The PDK used here is IHP SG13G2 with a modified .lib file: the timing, capacitance and power values were changed, while the .lef, .gds and wire RC files are unchanged. All results below are for the modified .lib, and differ from what the original PDK gives.

===== src/rtl/regfile_dump_reader_pkg.sv =====
// Shared definitions for the register-file dump reader.
// Holds the register-file geometry defaults (shared with the CPU register
// file) and the sequencer state encoding.
package regfile_dump_reader_pkg;

  localparam int RF_DATA_W = 32;
  localparam int RF_ADDR_W = 5;
  localparam int NUM_REGS  = 32;

  typedef enum logic [1:0] {
    IDLE,
    LOAD,
    SEND,
    FIN
  } dump_state_t;

endpackage


===== src/rtl/regfile_dump_reader_if.sv =====
// Bus bundle for the dump reader.
// The bundle covers the spare register-file read port and the outgoing word
// stream.
//   rf_a       read address to the register file
//   rf_rd      asynchronous read data returned by the register file
//   dout_valid stream word valid
//   dout_ready downstream accepts the word
//   dout_data  register value
//   dout_idx   register index of dout_data
//   dout_last  marks the word for the last dumped register
// The master modport is the reader. The slave modport is the register file
// plus the stream consumer.
interface regfile_dump_reader_if
  import regfile_dump_reader_pkg::*;
#(
  parameter int DATA_W = RF_DATA_W,
  parameter int ADDR_W = RF_ADDR_W
);

  logic [ADDR_W-1:0] rf_a;
  logic [DATA_W-1:0] rf_rd;
  logic              dout_valid;
  logic              dout_ready;
  logic [DATA_W-1:0] dout_data;
  logic [ADDR_W-1:0] dout_idx;
  logic              dout_last;

  modport master (
    output rf_a,
    input  rf_rd,
    output dout_valid,
    input  dout_ready,
    output dout_data,
    output dout_idx,
    output dout_last
  );

  modport slave (
    input  rf_a,
    output rf_rd,
    input  dout_valid,
    output dout_ready,
    input  dout_data,
    input  dout_idx,
    input  dout_last
  );

endinterface


===== src/rtl/regfile_dump_reader.sv =====
// Debug readout sequencer for the register file.
// On start, it walks register indices FIRST_REG..LAST_REG in ascending order.
// For each index it reads the register through a spare asynchronous read port
// and presents the value as one stream word. The block never writes the
// register file.
//
// Ports:
//   clk    rising-edge clock
//   reset  synchronous, active-high reset
//   start  begin a dump (only honoured in IDLE)
//   abort  synchronous abort back to IDLE
//   busy   high in every state except IDLE
//   done   one-cycle pulse after the final handshake
//   bus    read port and output stream (master side)
//
// state | meaning
// ------+--------------------------------------------------------------
// IDLE  | waiting for start; read address parked at FIRST_REG
// LOAD  | address = idx; capture rf_rd into the output word register
// SEND  | word valid and held until the consumer accepts it
// FIN   | done pulse; index reloads to FIRST_REG
module regfile_dump_reader
  import regfile_dump_reader_pkg::*;
#(
  parameter int DATA_W    = RF_DATA_W,
  parameter int ADDR_W    = RF_ADDR_W,
  parameter int FIRST_REG = 0,
  parameter int LAST_REG  = NUM_REGS - 1
) (
  input  logic                 clk,
  input  logic                 reset,
  input  logic                 start,
  input  logic                 abort,
  output logic                 busy,
  output logic                 done,
  regfile_dump_reader_if.master bus
);

  localparam logic [ADDR_W-1:0] FIRST_IDX = ADDR_W'(FIRST_REG);
  localparam logic [ADDR_W-1:0] LAST_IDX  = ADDR_W'(LAST_REG);

  dump_state_t       state;
  dump_state_t       state_next;
  logic [ADDR_W-1:0] idx;
  logic              load_word;
  logic              take_word;

  logic              out_valid;
  logic [DATA_W-1:0] out_data;
  logic [ADDR_W-1:0] out_idx;
  logic              out_last;

  always_comb begin
    state_next = state;
    load_word  = 1'b0;
    take_word  = 1'b0;
    case (state)
      IDLE: if (start) state_next = LOAD;
      LOAD: begin
        load_word  = 1'b1;
        state_next = SEND;
      end
      SEND: if (bus.dout_ready) begin
        take_word  = 1'b1;
        state_next = out_last ? FIN : LOAD;
      end
      FIN:     state_next = IDLE;
      default: state_next = IDLE;
    endcase
    // Abort overrides start and the handshake.
    // The consumer may still see an accepted word, but nothing else advances.
    if (abort) begin
      state_next = IDLE;
      load_word  = 1'b0;
      take_word  = 1'b0;
    end
  end

  always_ff @(posedge clk) begin
    if (reset) begin
      state     <= IDLE;
      idx       <= FIRST_IDX;
      out_valid <= 1'b0;
      out_data  <= '0;
      out_idx   <= '0;
      out_last  <= 1'b0;
    end else begin
      state <= state_next;
      if (abort) begin
        idx       <= FIRST_IDX;
        out_valid <= 1'b0;
      end else begin
        if (load_word) begin
          out_data  <= bus.rf_rd;
          out_idx   <= idx;
          out_last  <= (idx == LAST_IDX);
          out_valid <= 1'b1;
        end
        // The increment is skipped on the last word.
        // This keeps idx from wrapping when LAST_REG is the top index.
        if (take_word) begin
          out_valid <= 1'b0;
          if (!out_last) idx <= idx + ADDR_W'(1);
        end
        if (state == FIN) idx <= FIRST_IDX;
      end
    end
  end

  assign bus.rf_a       = idx;
  assign bus.dout_valid = out_valid;
  assign bus.dout_data  = out_data;
  assign bus.dout_idx   = out_idx;
  assign bus.dout_last  = out_last;
  assign busy           = (state != IDLE);
  assign done           = (state == FIN);

endmodule

===== src/flat_wrapper.sv =====
// flat-port wrapper written by rule: the top's interface ports become plain ports
module regfile_dump_reader_flat import regfile_dump_reader_pkg::*;
#(
  parameter int DATA_W    = RF_DATA_W,
  parameter int ADDR_W    = RF_ADDR_W,
  parameter int FIRST_REG = 0,
  parameter int LAST_REG  = NUM_REGS - 1
)
  (clk, reset, start, abort, busy, done, bus_rf_a, bus_rf_rd, bus_dout_valid, bus_dout_ready, bus_dout_data, bus_dout_idx, bus_dout_last);
  regfile_dump_reader_if #(.DATA_W(DATA_W), .ADDR_W(ADDR_W)) bus_i ();
  input  logic clk;
  input  logic reset;
  input  logic start;
  input  logic abort;
  output logic busy;
  output logic done;
  output wire logic [$bits(bus_i.rf_a)-1:0] bus_rf_a;
  input wire logic [$bits(bus_i.rf_rd)-1:0] bus_rf_rd;
  output wire logic [$bits(bus_i.dout_valid)-1:0] bus_dout_valid;
  input wire logic [$bits(bus_i.dout_ready)-1:0] bus_dout_ready;
  output wire logic [$bits(bus_i.dout_data)-1:0] bus_dout_data;
  output wire logic [$bits(bus_i.dout_idx)-1:0] bus_dout_idx;
  output wire logic [$bits(bus_i.dout_last)-1:0] bus_dout_last;
  assign bus_rf_a = bus_i.rf_a;
  assign bus_i.rf_rd = bus_rf_rd;
  assign bus_dout_valid = bus_i.dout_valid;
  assign bus_i.dout_ready = bus_dout_ready;
  assign bus_dout_data = bus_i.dout_data;
  assign bus_dout_idx = bus_i.dout_idx;
  assign bus_dout_last = bus_i.dout_last;
  regfile_dump_reader #(.DATA_W(DATA_W), .ADDR_W(ADDR_W), .FIRST_REG(FIRST_REG), .LAST_REG(LAST_REG)) u_core (.clk(clk), .reset(reset), .start(start), .abort(abort), .busy(busy), .done(done), .bus(bus_i));
endmodule

===== config.mk =====
export PLATFORM = ihp-sg13g2
export DESIGN_NAME = regfile_dump_reader_flat
export DESIGN_NICKNAME = d
export VERILOG_FILES = /design/src/rtl/regfile_dump_reader_pkg.sv /design/src/rtl/regfile_dump_reader_if.sv /design/src/rtl/regfile_dump_reader.sv /design/src/flat_wrapper.sv
export SDC_FILE = /design/constraint.sdc
export NUM_CORES = 1
export LEC_CHECK = 0
export BUFFER_PORTS_ARGS = -buffer_cell sg13g2_buf_2
export CAP_MARGIN = 20
export CORE_MARGIN = 30
export CORE_UTILIZATION = 53
export CTS_BUF_LIST = sg13g2_buf_16
export DETAILED_ROUTE_END_ITERATION = 10
export GPL_TIMING_DRIVEN = 0
export LIB_FILES = /design/modified/sg13g2_stdcell_typ_1p20V_25C.lib
export PLACE_DENSITY = 0.87
export SLEW_MARGIN = 40
export SYNTH_ARGS = -nofsm -noshare
export SYNTH_HDL_FRONTEND = slang
export SYNTH_SLANG_ARGS = --single-unit

===== constraint.sdc =====
create_clock -name clk -period 2.3 [get_ports clk]
set_clock_uncertainty 0.1 [all_clocks]
set_input_delay 0.23 -clock clk [delete_from_list [all_inputs] [get_ports clk]]
set_output_delay 0.23 -clock clk [all_outputs]
set_load 0.02 [all_outputs]

===== ihp-sg13g2_excerpts/config.mk =====
# Excerpt of ihp-sg13g2/config.mk
# The design's config.mk overrides what is set with ?=.
export DONT_USE_CELLS += \
sg13g2_lgcp_1 \
sg13g2_sighold \
sg13g2_slgcp_1 \
sg13g2_dfrbp_2
export IO_PLACER_V ?= Metal2
export IO_PLACER_H ?= Metal3
export CORE_MARGIN ?= 17.5
export PLACE_DENSITY ?= 0.65
export MIN_ROUTING_LAYER    ?= Metal2
export MAX_ROUTING_LAYER    ?= Metal5

===== ihp-sg13g2_excerpts/tech.lef =====
# Excerpt of ihp-sg13g2/lef/sg13g2_tech.lef
LAYER Metal2
  TYPE ROUTING ;
  DIRECTION VERTICAL ;
  PITCH 0.48 ;
  WIDTH 0.20 ;
END Metal2
LAYER Metal3
  TYPE ROUTING ;
  DIRECTION HORIZONTAL ;
  PITCH 0.42 ;
  WIDTH 0.20 ;
END Metal3
LAYER Metal4
  TYPE ROUTING ;
  DIRECTION VERTICAL ;
  PITCH 0.48 ;
  WIDTH 0.20 ;
END Metal4
LAYER Metal5
  TYPE ROUTING ;
  DIRECTION HORIZONTAL ;
  PITCH 0.42 ;
  WIDTH 0.20 ;
END Metal5
# Excerpt of ihp-sg13g2/lef/sg13g2_stdcell.lef
SITE CoreSite
  CLASS CORE ;
  SIZE 0.48 BY 3.78 ;
END CoreSite

===== ihp-sg13g2_excerpts/setRC.tcl =====
# Excerpt of ihp-sg13g2/setRC.tcl
# kohm/um and pF/um, for estimates until the routed wires are extracted.
set_layer_rc -layer Metal2 -resistance 2.53519E-03 -capacitance 1.69121E-04
set_layer_rc -layer Metal3 -resistance 1.54329E-03 -capacitance 1.82832E-04
set_layer_rc -layer Metal4 -resistance 6.31424E-04 -capacitance 1.66454E-04
set_layer_rc -layer Metal5 -resistance 6.84051E-04 -capacitance 8.57431E-05
set_wire_rc -signal -resistance 2.07259E-03 -capacitance 1.73072E-04
set_wire_rc -clock -resistance 2.48603E-03 -capacitance 1.44812E-04

===== ihp-sg13g2_excerpts/modified/cells.lib =====
/* modified .lib (not the original values) */
/* Excerpt of the modified library that the flow read. It holds, for a selection of cell families,
   the type with the most total area after synthesis (run 1). Some cells of the worst setup path
   after synthesis (run 1) are included. Some of that path's arcs have their delay table, with only
   the index points near the path's slews and loads. Further tables are examples, with their first
   few index points only. Everything else is left out. */
/* /design/modified/sg13g2_stdcell_typ_1p20V_25C.lib (modified) */
library (sg13g2_stdcell_typ_1p20V_25C) {
  delay_model : table_lookup;
  capacitive_load_unit (1,pf);
  leakage_power_unit : "1pW";
  time_unit : "1ns";
  voltage_unit : "1V";
  nom_voltage : 1.2;
  power_lut_template (POWER_7x7ds1) {
    variable_1 : input_transition_time;
    variable_2 : total_output_net_capacitance;
  }
  lu_table_template (TIMING_DELAY_7x7ds1) {
    variable_1 : input_net_transition;
    variable_2 : total_output_net_capacitance;
  }
  power_lut_template (passive_POWER_7x1ds1) {
    variable_1 : input_transition_time;
  }
  cell (sg13g2_a21oi_2) {
    area : 14.5152;
    cell_leakage_power : 251.841;
    pin (Y) {
      direction : "output";
      function : "!((A1*A2)+B1)";
      timing () {
        related_pin : "A1";
        timing_sense : negative_unate;
        timing_type : combinational;
        cell_rise (TIMING_DELAY_7x7ds1) {
          index_1 ("0.0186, 0.0966");
          index_2 ("0.001, 0.0468");
          values ( \
            "0.0520808, 0.217794", \
            "0.0821034, 0.257289" \
          );
        }
      }
      internal_power () {
        related_pin : "B1";
        rise_power (POWER_7x7ds1) {
          index_1 ("0.0186, 0.0966");
          index_2 ("0.001, 0.0468, 0.078");
          values ( \
            "0.0047034, 0.00578545, 0.00569726", \
            "0.00468886, 0.00531742, 0.00526138" \
          );
        }
      }
    }
    pin (A1) {
      direction : "input";
      capacitance : 0.00377848;
    }
    pin (A2) {
      direction : "input";
      capacitance : 0.00395218;
    }
    pin (B1) {
      direction : "input";
      capacitance : 0.00366607;
    }
  }
  cell (sg13g2_and2_1) {
    area : 9.072;
    cell_leakage_power : 111.464;
    pin (X) {
      direction : "output";
      function : "(A*B)";
      timing () {
        related_pin : "A";
        timing_sense : positive_unate;
        timing_type : combinational;
        cell_rise (TIMING_DELAY_7x7ds1) {
          index_1 ("0.0186, 0.0966, 0.174");
          index_2 ("0.001, 0.0234, 0.039");
          values ( \
            "0.0543639, 0.110767, 0.146604", \
            "0.0807595, 0.137961, 0.173735", \
            "0.098081, 0.15596, 0.191919" \
          );
        }
      }
    }
    pin (A) {
      direction : "input";
      capacitance : 0.00221203;
    }
    pin (B) {
      direction : "input";
      capacitance : 0.00220642;
    }
  }
  cell (sg13g2_buf_16) {
    area : 45.36;
    cell_leakage_power : 1122.17;
    pin (X) {
      direction : "output";
      function : "A";
      timing () {
        related_pin : "A";
        timing_sense : positive_unate;
        timing_type : combinational;
        cell_rise (TIMING_DELAY_7x7ds1) {
          index_1 ("0.0186, 0.0966, 0.174");
          index_2 ("0.001, 0.3744, 0.624");
          values ( \
            "0.0705217, 0.163727, 0.219244", \
            "0.117949, 0.212658, 0.268057", \
            "0.148713, 0.245962, 0.301116" \
          );
        }
      }
    }
    pin (A) {
      direction : "input";
      capacitance : 0.0163679;
    }
  }
  cell (sg13g2_buf_8) {
    area : 23.5872;
    pin (X) {
      direction : "output";
      function : "A";
      timing () {
        related_pin : "A";
        timing_sense : positive_unate;
        timing_type : combinational;
        cell_rise (TIMING_DELAY_7x7ds1) {
          index_1 ("0.0186, 0.0966");
          index_2 ("0.001, 0.1872");
          values ( \
            "0.0703967, 0.162176", \
            "0.118035, 0.211296" \
          );
        }
      }
    }
    pin (A) {
      direction : "input";
      capacitance : 0.00822315;
    }
  }
  cell (sg13g2_dfrbpq_1) {
    area : 48.9888;
    cell_leakage_power : 530.937;
    pin (Q) {
      direction : "output";
      function : "IQ";
      timing () {
        related_pin : "CLK";
        timing_sense : non_unate;
        timing_type : rising_edge;
        cell_rise (TIMING_DELAY_7x7ds1) {
          index_1 ("0.0186, 0.0966, 0.174");
          index_2 ("0.001, 0.0234, 0.039");
          values ( \
            "0.187574, 0.265867, 0.317846", \
            "0.23266, 0.311642, 0.363761", \
            "0.263462, 0.3423, 0.394405" \
          );
        }
      }
    }
    pin (CLK) {
      direction : "input";
      capacitance : 0.00243732;
      internal_power () {
        rise_power (passive_POWER_7x1ds1) {
          index_1 ("0.0186, 0.0966");
          values ( \
            "0.0118201, 0.0114067" \
          );
        }
      }
    }
    pin (D) {
      direction : "input";
      capacitance : 0.00124927;
    }
    pin (RESET_B) {
      direction : "input";
      capacitance : 0.00447626;
    }
    ff (IQ,IQN) {
      clear : "RESET_B'";
      clocked_on : "CLK";
      next_state : "D";
    }
  }
  cell (sg13g2_inv_1) {
    area : 5.4432;
    cell_leakage_power : 57.3329;
    pin (Y) {
      direction : "output";
      function : "!(A)";
      timing () {
        related_pin : "A";
        timing_sense : negative_unate;
        timing_type : combinational;
        cell_rise (TIMING_DELAY_7x7ds1) {
          index_1 ("0.0186, 0.0966");
          index_2 ("0.001, 0.0234");
          values ( \
            "0.0248833, 0.102725", \
            "0.0481984, 0.154129" \
          );
        }
      }
    }
    pin (A) {
      direction : "input";
      capacitance : 0.00200722;
    }
  }
  cell (sg13g2_mux2_2) {
    area : 19.9584;
    cell_leakage_power : 324.757;
    pin (X) {
      direction : "output";
      function : "(!S*A0)+(S*A1)";
      timing () {
        related_pin : "A0";
        timing_sense : positive_unate;
        timing_type : combinational;
        cell_rise (TIMING_DELAY_7x7ds1) {
          index_1 ("0.0186, 0.0966");
          index_2 ("0.001, 0.0468");
          values ( \
            "0.117915, 0.219768", \
            "0.167273, 0.269712" \
          );
        }
      }
    }
    pin (A0) {
      direction : "input";
      capacitance : 0.00243943;
    }
    pin (A1) {
      direction : "input";
      capacitance : 0.00253024;
    }
    pin (S) {
      direction : "input";
      capacitance : 0.00443712;
    }
  }
  cell (sg13g2_nand2_1) {
    area : 7.2576;
    cell_leakage_power : 98.3072;
    pin (Y) {
      direction : "output";
      function : "!(A*B)";
      internal_power () {
        related_pin : "B";
        rise_power (POWER_7x7ds1) {
          index_1 ("0.0186, 0.0966, 0.174");
          index_2 ("0.001, 0.0234");
          values ( \
            "0.00174552, 0.00187754", \
            "0.00160901, 0.00175573", \
            "0.00171311, 0.00170054" \
          );
        }
      }
    }
    pin (A) {
      direction : "input";
      capacitance : 0.00236646;
    }
    pin (B) {
      direction : "input";
      capacitance : 0.00244206;
    }
  }
  cell (sg13g2_nand2_2) {
    area : 10.8864;
    pin (Y) {
      direction : "output";
      function : "!(A*B)";
      timing () {
        related_pin : "B";
        timing_sense : negative_unate;
        timing_type : combinational;
        cell_fall (TIMING_DELAY_7x7ds1) {
          index_1 ("0.0186, 0.0966");
          index_2 ("0.001, 0.0468");
          values ( \
            "0.0472911, 0.187791", \
            "0.0808713, 0.239916" \
          );
        }
      }
    }
    pin (A) {
      direction : "input";
      capacitance : 0.00458513;
    }
    pin (B) {
      direction : "input";
      capacitance : 0.00468477;
    }
  }
  cell (sg13g2_nor2b_2) {
    area : 12.7008;
    pin (Y) {
      direction : "output";
      function : "!(A+!B_N)";
      timing () {
        related_pin : "B_N";
        timing_sense : positive_unate;
        timing_type : combinational;
        cell_rise (TIMING_DELAY_7x7ds1) {
          index_1 ("0.0186, 0.0966");
          index_2 ("0.001, 0.0468");
          values ( \
            "0.0997678, 0.271757", \
            "0.148062, 0.320201" \
          );
        }
      }
    }
    pin (A) {
      direction : "input";
      capacitance : 0.00397016;
    }
    pin (B_N) {
      direction : "input";
      capacitance : 0.00187633;
    }
  }
  cell (sg13g2_nor4_1) {
    area : 10.8864;
    cell_leakage_power : 140.664;
    pin (Y) {
      direction : "output";
      function : "!(A+B+C+D)";
    }
    pin (A) {
      direction : "input";
      capacitance : 0.00209072;
    }
    pin (B) {
      direction : "input";
      capacitance : 0.0021021;
    }
    pin (C) {
      direction : "input";
      capacitance : 0.00208063;
    }
    pin (D) {
      direction : "input";
      capacitance : 0.00198281;
    }
  }
  cell (sg13g2_o21ai_1) {
    area : 9.072;
    cell_leakage_power : 193.759;
    pin (Y) {
      direction : "output";
      function : "!((A1+A2)*B1)";
      timing () {
        related_pin : "A1";
        timing_sense : negative_unate;
        timing_type : combinational;
        cell_rise (TIMING_DELAY_7x7ds1) {
          index_1 ("0.0186, 0.0966");
          index_2 ("0.001, 0.0234, 0.039");
          values ( \
            "0.0782046, 0.261644, 0.387251", \
            "0.111558, 0.299557, 0.425496" \
          );
        }
      }
    }
    pin (A1) {
      direction : "input";
      capacitance : 0.00313554;
    }
    pin (A2) {
      direction : "input";
      capacitance : 0.00310676;
    }
    pin (B1) {
      direction : "input";
      capacitance : 0.00298496;
    }
  }
  cell (sg13g2_or2_2) {
    area : 10.8864;
    cell_leakage_power : 189.974;
    pin (X) {
      direction : "output";
      function : "(A+B)";
      timing () {
        related_pin : "A";
        timing_sense : positive_unate;
        timing_type : combinational;
        cell_rise (TIMING_DELAY_7x7ds1) {
          index_1 ("0.0186, 0.0966");
          index_2 ("0.001, 0.0468, 0.078");
          values ( \
            "0.101198, 0.210044, 0.276398", \
            "0.164345, 0.27436, 0.340688" \
          );
        }
      }
    }
    pin (A) {
      direction : "input";
      capacitance : 0.00198943;
    }
    pin (B) {
      direction : "input";
      capacitance : 0.00184974;
    }
  }
  cell (sg13g2_tiehi) {
    area : 7.2576;
    cell_leakage_power : 86.5185;
    pin (L_HI) {
      direction : "output";
      function : "1";
    }
  }
  cell (sg13g2_xnor2_1) {
    area : 14.5152;
    cell_leakage_power : 296.046;
    pin (Y) {
      direction : "output";
      function : "!(A^B)";
      timing () {
        related_pin : "A";
        timing_sense : non_unate;
        timing_type : combinational;
        cell_rise (TIMING_DELAY_7x7ds1) {
          index_1 ("0.0186, 0.0966");
          index_2 ("0.001, 0.0234, 0.039");
          values ( \
            "0.0533082, 0.182687, 0.27082", \
            "0.080299, 0.214211, 0.302701" \
          );
        }
      }
    }
    pin (A) {
      direction : "input";
      capacitance : 0.00466609;
    }
    pin (B) {
      direction : "input";
      capacitance : 0.0042233;
    }
  }
}

(results with the modified .lib)
# Use of the excerpt's cells after synthesis (run 1)
synth_cells_by_type:
  columns: ["cell_type", "n", "area_um2"]
  rows:
  - ["dfrbpq_1", 46, 2253.5]
  - ["a21oi_2", 30, 435.5]
  - ["nand2_1", 45, 326.6]
  - ["nand2_2", 30, 326.6]
  - ["buf_16", 3, 136.1]
  - ["xnor2_1", 5, 72.6]
  - ["nor4_1", 5, 54.4]
  - ["nor2b_2", 2, 25.4]
  - ["buf_8", 1, 23.6]
  - ["inv_1", 4, 21.8]
  - ["mux2_2", 1, 20.0]
  - ["o21ai_1", 2, 18.1]
  - ["or2_2", 1, 10.9]
  - ["and2_1", 1, 9.1]
  - ["tiehi", 1, 7.3]
  - ["types not in the excerpt (10)", 35, 315.7]
  - ["total", 212, 4057.0]

# Cell delays on the worst setup path before layout (run 1)
# No wires, ideal clock.
synth_path_start:
  path_kind: "reg2reg"
  launch_clk_at_ns: 0.0000
synth_arcs:
  columns: ["cell_type", "arc", "edge_in_out", "input_slew_ns", "fanout", "output_load_pF", "cell_delay_ns", "t_out_ns"]
  rows:
  - ["dfrbpq_1", "CLK->Q", "rise->rise", 0.0000, 7, 0.0165, 0.2308, 0.2308]
  - ["nor2b_2", "B_N->Y", "rise->rise", 0.0919, 3, 0.0064, 0.1655, 0.3963]
  - ["nor2b_2", "B_N->Y", "rise->rise", 0.0682, 2, 0.0128, 0.1750, 0.5713]
  - ["buf_8", "A->X", "rise->rise", 0.0910, 10, 0.0677, 0.1480, 0.7192]
  - ["buf_16", "A->X", "rise->rise", 0.0619, 10, 0.0488, 0.1089, 0.8282]
  - ["nand2_2", "B->Y", "rise->fall", 0.0352, 1, 0.0038, 0.0633, 0.8915]
  - ["a21oi_2", "A1->Y", "fall->rise", 0.0746, 1, 0.0012, 0.0746, 0.9660]
synth_path_end:
  t_arrival_ns: 0.9660
  required_time_ns: 2.0435
  path_slack_ns: 1.0774

(results with the modified .lib)
==> results of run 1 <==
==> where the power goes <==
| group | switching, mW | internal (mW) | total, mW |
|---|---|---|---|
| sequential | 0.00424 | 1.18 | 1.18 |
| combinational | 0.0490 | 0.0513 | 0.100 |
| clock | 0.225 | 0.728 | 0.953 |
| total | 0.278 | 1.96 | 2.23 |
==> per-layer routing <==
layer / up-vias / share of wire
Metal5: - / 0
Metal4: 0 / 0.0025
Metal2: 758 / 0.53
Metal1: 986 / -
Metal3: 6 / 0.46
==> critical path, delay by kind of cell, from the launching register on <==
kind                   cells  cell delay, ps
and+or+nand+nor            3             540
DFF                        1             280
buffers and inverters      4             970
AOI/OAI and AO/OA          1              90
==> logic make-up after synthesis <==
group | after synthesis | synth area share
compound gates | 42 | 0.134
xor+xnor | 5 | 0.0179
buf+inv | 16 | 0.0648
flops | 46 | 0.555
mux | 1 | 0.00492
other cells | 1 | 0.00179
simple gates | 101 | 0.221
==> stage by stage <==
stage	setup slack (ps)	power, mW
after floorplan	1080	1.24
after global placement	978	1.28
after detailed placement	178	1.29
after CTS	160	2.24
after global routing	24.7	2.28
final	179	2.23
==> layout make-up <==
type,instances,area share
inverter,4,0.00386
clock inverter,2,0.00193
timing repair buffer,95,0.149
sequential,46,0.399
buffer,12,0.0428
clock buffer,9,0.0724
tie,46,0.0592
multi-input combinational,149,0.272
==> cell usage after synthesis <==
library cell | n | area [sq um]
o21ai_1 | 2 | 18.1
nand3_1 | 1 | 9.07
buf_8 | 1 | 23.6
tiehi | 1 | 7.26
buf_2 | 1 | 9.07
inv_1 | 4 | 21.8
xnor2_1 | 5 | 72.6
a21oi_2 | 30 | 435
nand2_2 | 30 | 327
nor2b_1 | 3 | 27.2
dfrbpq_1 | 46 | 2250
nor3_1 | 1 | 9.07
buf_16 | 3 | 136
nor4_1 | 5 | 54.4
nand4_1 | 1 | 10.9
nor2b_2 | 2 | 25.4
buf_4 | 3 | 43.5
nand2b_1 | 4 | 36.3
or2_2 | 1 | 10.9
nand2_1 | 45 | 327
mux2_2 | 1 | 20.0
and2_1 | 1 | 9.07
nor2_1 | 7 | 50.8
a21oi_1 | 10 | 90.7
buf_1 | 4 | 29.0
==> flip-flops by register name, summed over array words and instances (netlist names) <==
| register | flops |
|---|---|
| u_core.state | 2 |
| u_core.bus.dout_valid | 1 |
| u_core.bus.dout_data | 32 |
| u_core.bus.rf_a | 5 |
| u_core.bus.dout_idx | 5 |
| u_core.bus.dout_last | 1 |
==> path summary, 6_finish.rpt <==
path / to / cells after the start / slack (ps) / startpoint
min reg2reg: u_core.bus.dout_data[12] / 2 / 260 / u_core.bus.dout_data[12]
min: u_core.bus.dout_data[27] / 3 / 130 / bus_rf_rd[27]
max reg2reg: u_core.bus.dout_idx[0] / 8 / 180 / u_core.state[0]
max: u_core.bus.dout_idx[0] / 8 / 180 / u_core.state[0]
==> results.cfg, run 1 <==
[floorplanning]
die_area_sq_um = 21800
chipHeight_um = 147
rows = 23
io_pins = 83
start_util = 0.537
tap_cells = 0
core_area_sq_um = 7550
fp.dieW_um = 147

[worst_setup_path]
cp_max_fo = 8
endpoint_kind = register
crit_chain = nor2b_2 -> nor2b_2 -> buf_8 -> buf_1 -> buf_16 -> buf_1 -> nand2_2 -> a21oi_2
worst_path_max_delay_cell = buf_1
critPathArrivalTime_ps = 2070
cp.required_ps = 2250
startpoint_type = register
crit_type = reg -> reg
cpPeakStageDelay_ps = 350

[clock_network]
post-cts-setup-buffers = 0
cts_buffer_depth = 2
cts.hold.buffers_added = 0
htreeDepth = 3
cts_tree = built
cts.sink_count = 46
ctsRootBufferMaster = buf_16
clkSlewWorstSetupHoldPaths_ps = 30
postCtsResizedCells = 0
numCtsBuffers = 9
clk_latency_ps = 210

[cells_and_area]
multi_input_area_sq_um = 1530
final_cell_count_no_fill = 363
final_nets = 400
insertedDiodeCount = 0
final_core_util = 0.747
fillers = 331
final_common_cell = buf_2
drive_above_1_share = 0.449
area_growth_syn_to_layout_pct = 39.0
seq_area_sq_um = 2250
fin_area_sq_um = 5640
layout.cells.most_common_list = buf_2 (83), dfrbpq_1 (46), tiehi (46)

[drt]
wl_metal2_mm = 4.78
drc_errors = 0
post_drt_via_cell_ratio = 4.82
wl_metal4_um = 22
num_vias = 1750
dr.pass1.iters = 4
post_drt_wl_per_cell_um = 24.6
initialDrtViolationCount = 74
wl_mm = 8.94
wl_metal3_mm = 4.14
drtAntennaViolNets = 0

[placement]
hpwl_mm = 7.38
gp_congestion = 0.552
dp.cells = 352
io_buffers = 82
placed_area_sq_um = 5220

[timing]
fin_setup_tns_ps = 0
drv_fanout = 0
slew_headroom = 0.836
rsz0062_at_grt = no
report.final.setup_viol = 0
hold_viol = 0
maxSlewViolCount = 0
holdWs_ps = 131
worst_pin_slew_ps = 411
period_share = 0.922
period_needed_ps = 2120
fmax_mhz = 471

[global_routing]
grt_pass1_vias = 1910
grt_max_degree = 9
grtUsageTotal = 0.0572
grt_first_pass_wirelength_mm = 13.3
use_metal2 = 0.143
gr-usage-metal4 = 0
globalRoute.busiestLayer = Metal2
gr-total-overflow = 0
antenna_found_initial = 0
grtUsagemetal3 = 0.0913

[outcome]
status = complete, no violations

[synth]
syn_inst = 212
avgSynthCellArea_sq_um = 19.1
ys_seq_elements = 46
syn-cell-area_sq_um = 4060
ys_seq_area_frac = 0.555
yosysUniqueCellTypes = 25
yosys_warnings = 1

[pwr]
power_density_nw_per_um2 = 396
peakVddDrop_uv = 3720
p_leak_nw = 202

[hold_path]
min_path_type = in -> reg

[job]
cap_violations = 0
Note: power is estimated with default switching activity, not from simulation.
==> run 2: changes to the inputs <==
--- a/config.mk
+++ b/config.mk
@@ -13,7 +13,7 @@
 export DETAILED_ROUTE_END_ITERATION = 10
 export GPL_TIMING_DRIVEN = 0
 export LIB_FILES = /design/modified/sg13g2_stdcell_typ_1p20V_25C.lib
-export PLACE_DENSITY = 0.87
+export PLACE_DENSITY = 0.83
 export SLEW_MARGIN = 40
 export SYNTH_ARGS = -nofsm -noshare
 export SYNTH_HDL_FRONTEND = slang
(results with the modified .lib)
==> results.cfg, run 2 (same netlist as run 1, synthesis figures left out) <==
[timing]
period_needed_ps = 2170
slew_headroom = 0.833
maxSlewViolCount = 0
fin_setup_tns_ps = 0
fin_ws_ps = 134
period_share = 0.942
rsz0062_at_grt = no
worst_pin_slew_ps = 420
fmax_mhz = 462
holdWs_ps = 129
report.final.setup_viol = 0
hold_viol = 0
drv_fanout = 0

[clock_network]
clkSlewWorstSetupHoldPaths_ps = 30
numCtsBuffers = 9
ctsRootBufferMaster = buf_16
cts_buffer_depth = 2
cts.sink_count = 46
cts.hold.buffers_added = 0
cts_tree = built
clk_latency_ps = 210
htreeDepth = 3
post-cts-setup-buffers = 0
postCtsResizedCells = 0

[floorplanning]
start_util = 0.537
fp.dieW_um = 147
rows = 23
core_area_sq_um = 7550
tap_cells = 0
io_pins = 83
chipHeight_um = 147
die_area_sq_um = 21800

[cells_and_area]
largest_register_ffs = 32
seq_area_sq_um = 2250
final_cell_count_no_fill = 363
drive_above_1_share = 0.449
fillers = 350
insertedDiodeCount = 0
area_growth_syn_to_layout_pct = 39.0
final_nets = 400
multi_input_area_sq_um = 1530
final_core_util = 0.747
layout.cells.most_common_list = buf_2 (83), dfrbpq_1 (46), tiehi (46)
fin_area_sq_um = 5640
final_common_cell = buf_2

[drt]
post_drt_wl_per_cell_um = 25.6
num_vias = 1787
initialDrtViolationCount = 119
drtAntennaViolNets = 0
wl_metal3_mm = 4.05
drc_errors = 0
wl_mm = 9.31
wl_metal4_um = 123
post_drt_via_cell_ratio = 4.92
dr.pass1.iters = 4
wl_metal2_mm = 5.14

[placement]
hpwl_mm = 7.71
placed_area_sq_um = 5220
gp_congestion = 0.556
io_buffers = 82
post-place-ws_ps = 154
dp.cells = 352

[global_routing]
grt_first_pass_wirelength_mm = 13.7
grt_max_degree = 9
gr-usage-metal4 = 0
grt_pass1_vias = 1925
grtUsageTotal = 0.0593
grtUsagemetal3 = 0.0887
antenna_found_initial = 0
use_metal2 = 0.156
gr-total-overflow = 0
globalRoute.busiestLayer = Metal2

[worst_setup_path]
critPathArrivalTime_ps = 2110
crit_type = reg -> reg
cp_max_fo = 8
startpoint_type = register
cp.required_ps = 2240
endpoint_kind = register

[pwr]
p_clk_frac = 0.426
intPower_mw = 1.95
seq_power_share = 0.528
power_density_nw_per_um2 = 396
p_leak_nw = 196
finalPower_mw = 2.23
p_switching_mw = 0.278
power_frac_comb = 0.045
p_sw_frac = 0.125
peakVddDrop_uv = 3610

[outcome]
status = complete, no violations

[hold_path]
min_path_type = in -> reg

[job]
cap_violations = 0
## run 2: cell counts in the layout (fill, tap and decap cells not counted)
Identical to the previous run, type by type.
## run 2: critical path, stage by stage, from the launching register on
cell and delay [ps]:
dfrbpq_1 290, nor2b_2 200, nor2b_2 200, buf_8 140, buf_1 360, buf_16 220, buf_1 260, nand2_2 150
a21oi_2 100
## run 2: layout make-up
cell class	count	area share
inverter	4	0.00386
sequential	46	0.399
timing repair buffer	95	0.149
clock buffer	9	0.0724
buffer	12	0.0428
tie	46	0.0592
clock inverter	2	0.00193
multi-input combinational	149	0.272
## run 2: layer usage
layer   vias to the layer above  share of wire
Metal5                        -              0
Metal4                        0          0.013
Metal3                       16           0.43
Metal2                      787           0.55
Metal1                      984              -
## run 2: power by group through the flow
| stage | Sequential, mW | Clock, mW | Combinational [mW] |
|---|---|---|---|
| after CTS | 1.18 | 0.960 | 0.101 |
| after global placement | 1.19 | 0 | 0.0938 |
| after floorplan | 1.20 | 0 | 0.0423 |
| final | 1.18 | 0.952 | 0.101 |
| after detailed placement | 1.19 | 0 | 0.100 |
| after global routing | 1.18 | 0.989 | 0.111 |
## run 2: final timing paths
kind                                           endpoint              startpoint  slack [ps]  cells after the start
worst max-delay path            u_core.bus.dout_data[8]         u_core.state[0]         130                      8
worst min-delay path            u_core.bus.dout_data[6]            bus_rf_rd[6]         130                      3
worst max register to register  u_core.bus.dout_data[8]         u_core.state[0]         130                      8
worst min register to register   u_core.bus.dout_idx[4]  u_core.bus.dout_idx[4]         270                      2
==> run 3: changes to the inputs <==
--- a/config.mk
+++ b/config.mk
@@ -8,12 +8,12 @@
 export BUFFER_PORTS_ARGS = -buffer_cell sg13g2_buf_2
 export CAP_MARGIN = 20
 export CORE_MARGIN = 30
-export CORE_UTILIZATION = 53
+export CORE_UTILIZATION = 55
 export CTS_BUF_LIST = sg13g2_buf_16
 export DETAILED_ROUTE_END_ITERATION = 10
 export GPL_TIMING_DRIVEN = 0
 export LIB_FILES = /design/modified/sg13g2_stdcell_typ_1p20V_25C.lib
-export PLACE_DENSITY = 0.83
+export PLACE_DENSITY = 0.86
 export SLEW_MARGIN = 40
 export SYNTH_ARGS = -nofsm -noshare
 export SYNTH_HDL_FRONTEND = slang
(results with the modified .lib)
==> results.cfg, run 3 (same netlist as run 1, synthesis figures left out) <==
[timing]
period_share = 0.948
fin_setup_tns_ps = 0
fmax_mhz = 458
holdWs_ps = 129
rsz0062_at_grt = no
slew_headroom = 0.817
maxSlewViolCount = 0
period_needed_ps = 2180
hold_viol = 0
report.final.setup_viol = 0
drv_fanout = 0
worst_pin_slew_ps = 460
fin_ws_ps = 119

[worst_setup_path]
crit_chain = nor2b_2 -> nor2b_2 -> buf_8 -> buf_1 -> buf_16 -> buf_1 -> nand2_2 -> a21oi_2
critPathArrivalTime_ps = 2130
cp_num_buf_inv = 4
reg2reg_from = u_core.state[0]
crit_type = reg -> reg
endpoint_kind = register
startpoint = u_core.state[0]
cp.required_ps = 2250
cpPeakStageDelay_ps = 380
critical_path.top_delay_family = buffers and inverters
startpoint_type = register
cp_max_fo = 8
worst_path_max_delay_cell = buf_1

[cells_and_area]
final_nets = 400
layout.cells.most_common_list = buf_2 (83), dfrbpq_1 (46), tiehi (46)
fillers = 308
final_common_cell = buf_2
largest_register_ffs = 32
insertedDiodeCount = 0
fin_area_sq_um = 5640
seq_area_sq_um = 2250
final_cell_count_no_fill = 363
final_core_util = 0.794
area_growth_syn_to_layout_pct = 39.0
multi_input_area_sq_um = 1530
drive_above_1_share = 0.449

[floorplanning]
die_area_sq_um = 21300
rows = 22
start_util = 0.571
io_pins = 83
tap_cells = 0
fp.dieW_um = 146
core_area_sq_um = 7110
chipHeight_um = 146

[pwr]
seq_power_share = 0.529
power_density_nw_per_um2 = 396
p_sw_frac = 0.124
p_switching_mw = 0.276
p_clk_frac = 0.425
intPower_mw = 1.95
finalPower_mw = 2.23
power_frac_comb = 0.046
peakVddDrop_uv = 3260
p_leak_nw = 159

[drt]
wl_mm = 9.55
post_drt_via_cell_ratio = 4.90
drc_errors = 0
drtAntennaViolNets = 0
initialDrtViolationCount = 78
post_drt_wl_per_cell_um = 26.3
num_vias = 1779
dr.pass1.iters = 4

[clock_network]
clk_latency_ps = 210
cts.hold.buffers_added = 0
postCtsResizedCells = 0
cts.sink_count = 46
htreeDepth = 3
cts_buffer_depth = 2
clkSlewWorstSetupHoldPaths_ps = 30
ctsRootBufferMaster = buf_16
numCtsBuffers = 9
cts_tree = built
post-cts-setup-buffers = 0

[placement]
dp.cells = 352
placed_area_sq_um = 5220
gp_congestion = 0.553
post-place-ws_ps = 161
io_buffers = 82
hpwl_mm = 7.70

[outcome]
status = complete, no violations

[global_routing]
grtUsageTotal = 0.0624
grt_max_degree = 9
antenna_found_initial = 0
grt_pass1_vias = 2010
grt_first_pass_wirelength_mm = 14.4
gr-total-overflow = 0

[hold_path]
min_path_type = in -> reg
hold_start = bus_rf_rd[26]

[job]
cap_violations = 0
-- run 3: cell counts in the layout (fill, tap and decap cells not counted) --
Identical to the previous run, type by type.
-- run 3: area by class of cell --
class	count	share of cell area
buffer	12	0.0428
clock buffer	9	0.0724
clock inverter	2	0.00193
inverter	4	0.00386
multi-input combinational	149	0.272
sequential	46	0.399
tie	46	0.0592
timing repair buffer	95	0.149
-- run 3: worst paths after layout --
path | endpoint | slack (ps) | depth (start not counted)
setup / recovery | u_core.bus.dout_data[22] | 120 | 8
hold / removal | u_core.bus.dout_data[26] | 130 | 3
setup reg to reg | u_core.bus.dout_data[22] | 120 | 8
hold reg to reg | u_core.bus.dout_data[19] | 270 | 2
-- run 3: routing by layer --
layer | part of all wire | wire length (um) | vias to the layer above | global-route usage
Metal5 | 0 | 0 | - | 0
Metal3 | 0.43 | 4090 | 12 | 0.0955
Metal1 | - | - | 993 | -
Metal2 | 0.57 | 5410 | 774 | 0.162
Metal4 | 0.0048 | 46 | 0 | 0
-- run 3: power groups by stage --
stage / Clock, mW / Combinational, mW / Sequential [mW]
2_1_floorplan: 0 / 0.0423 / 1.20
3_3_place_gp: 0 / 0.0936 / 1.19
3_5_place_dp: 0 / 0.100 / 1.19
4_1_cts: 0.958 / 0.101 / 1.18
5_1_grt: 0.985 / 0.112 / 1.18
6_report: 0.949 / 0.102 / 1.18
-- run 3: worst register-to-register path, delay by kind of cell, from the launching register on --
family                 cells  stage delay [ps]
flip-flops                 1              280
AND/OR/NAND/NOR            3              540
buffers and inverters      4             1010
AO/OA/AOI/OAI              1               90
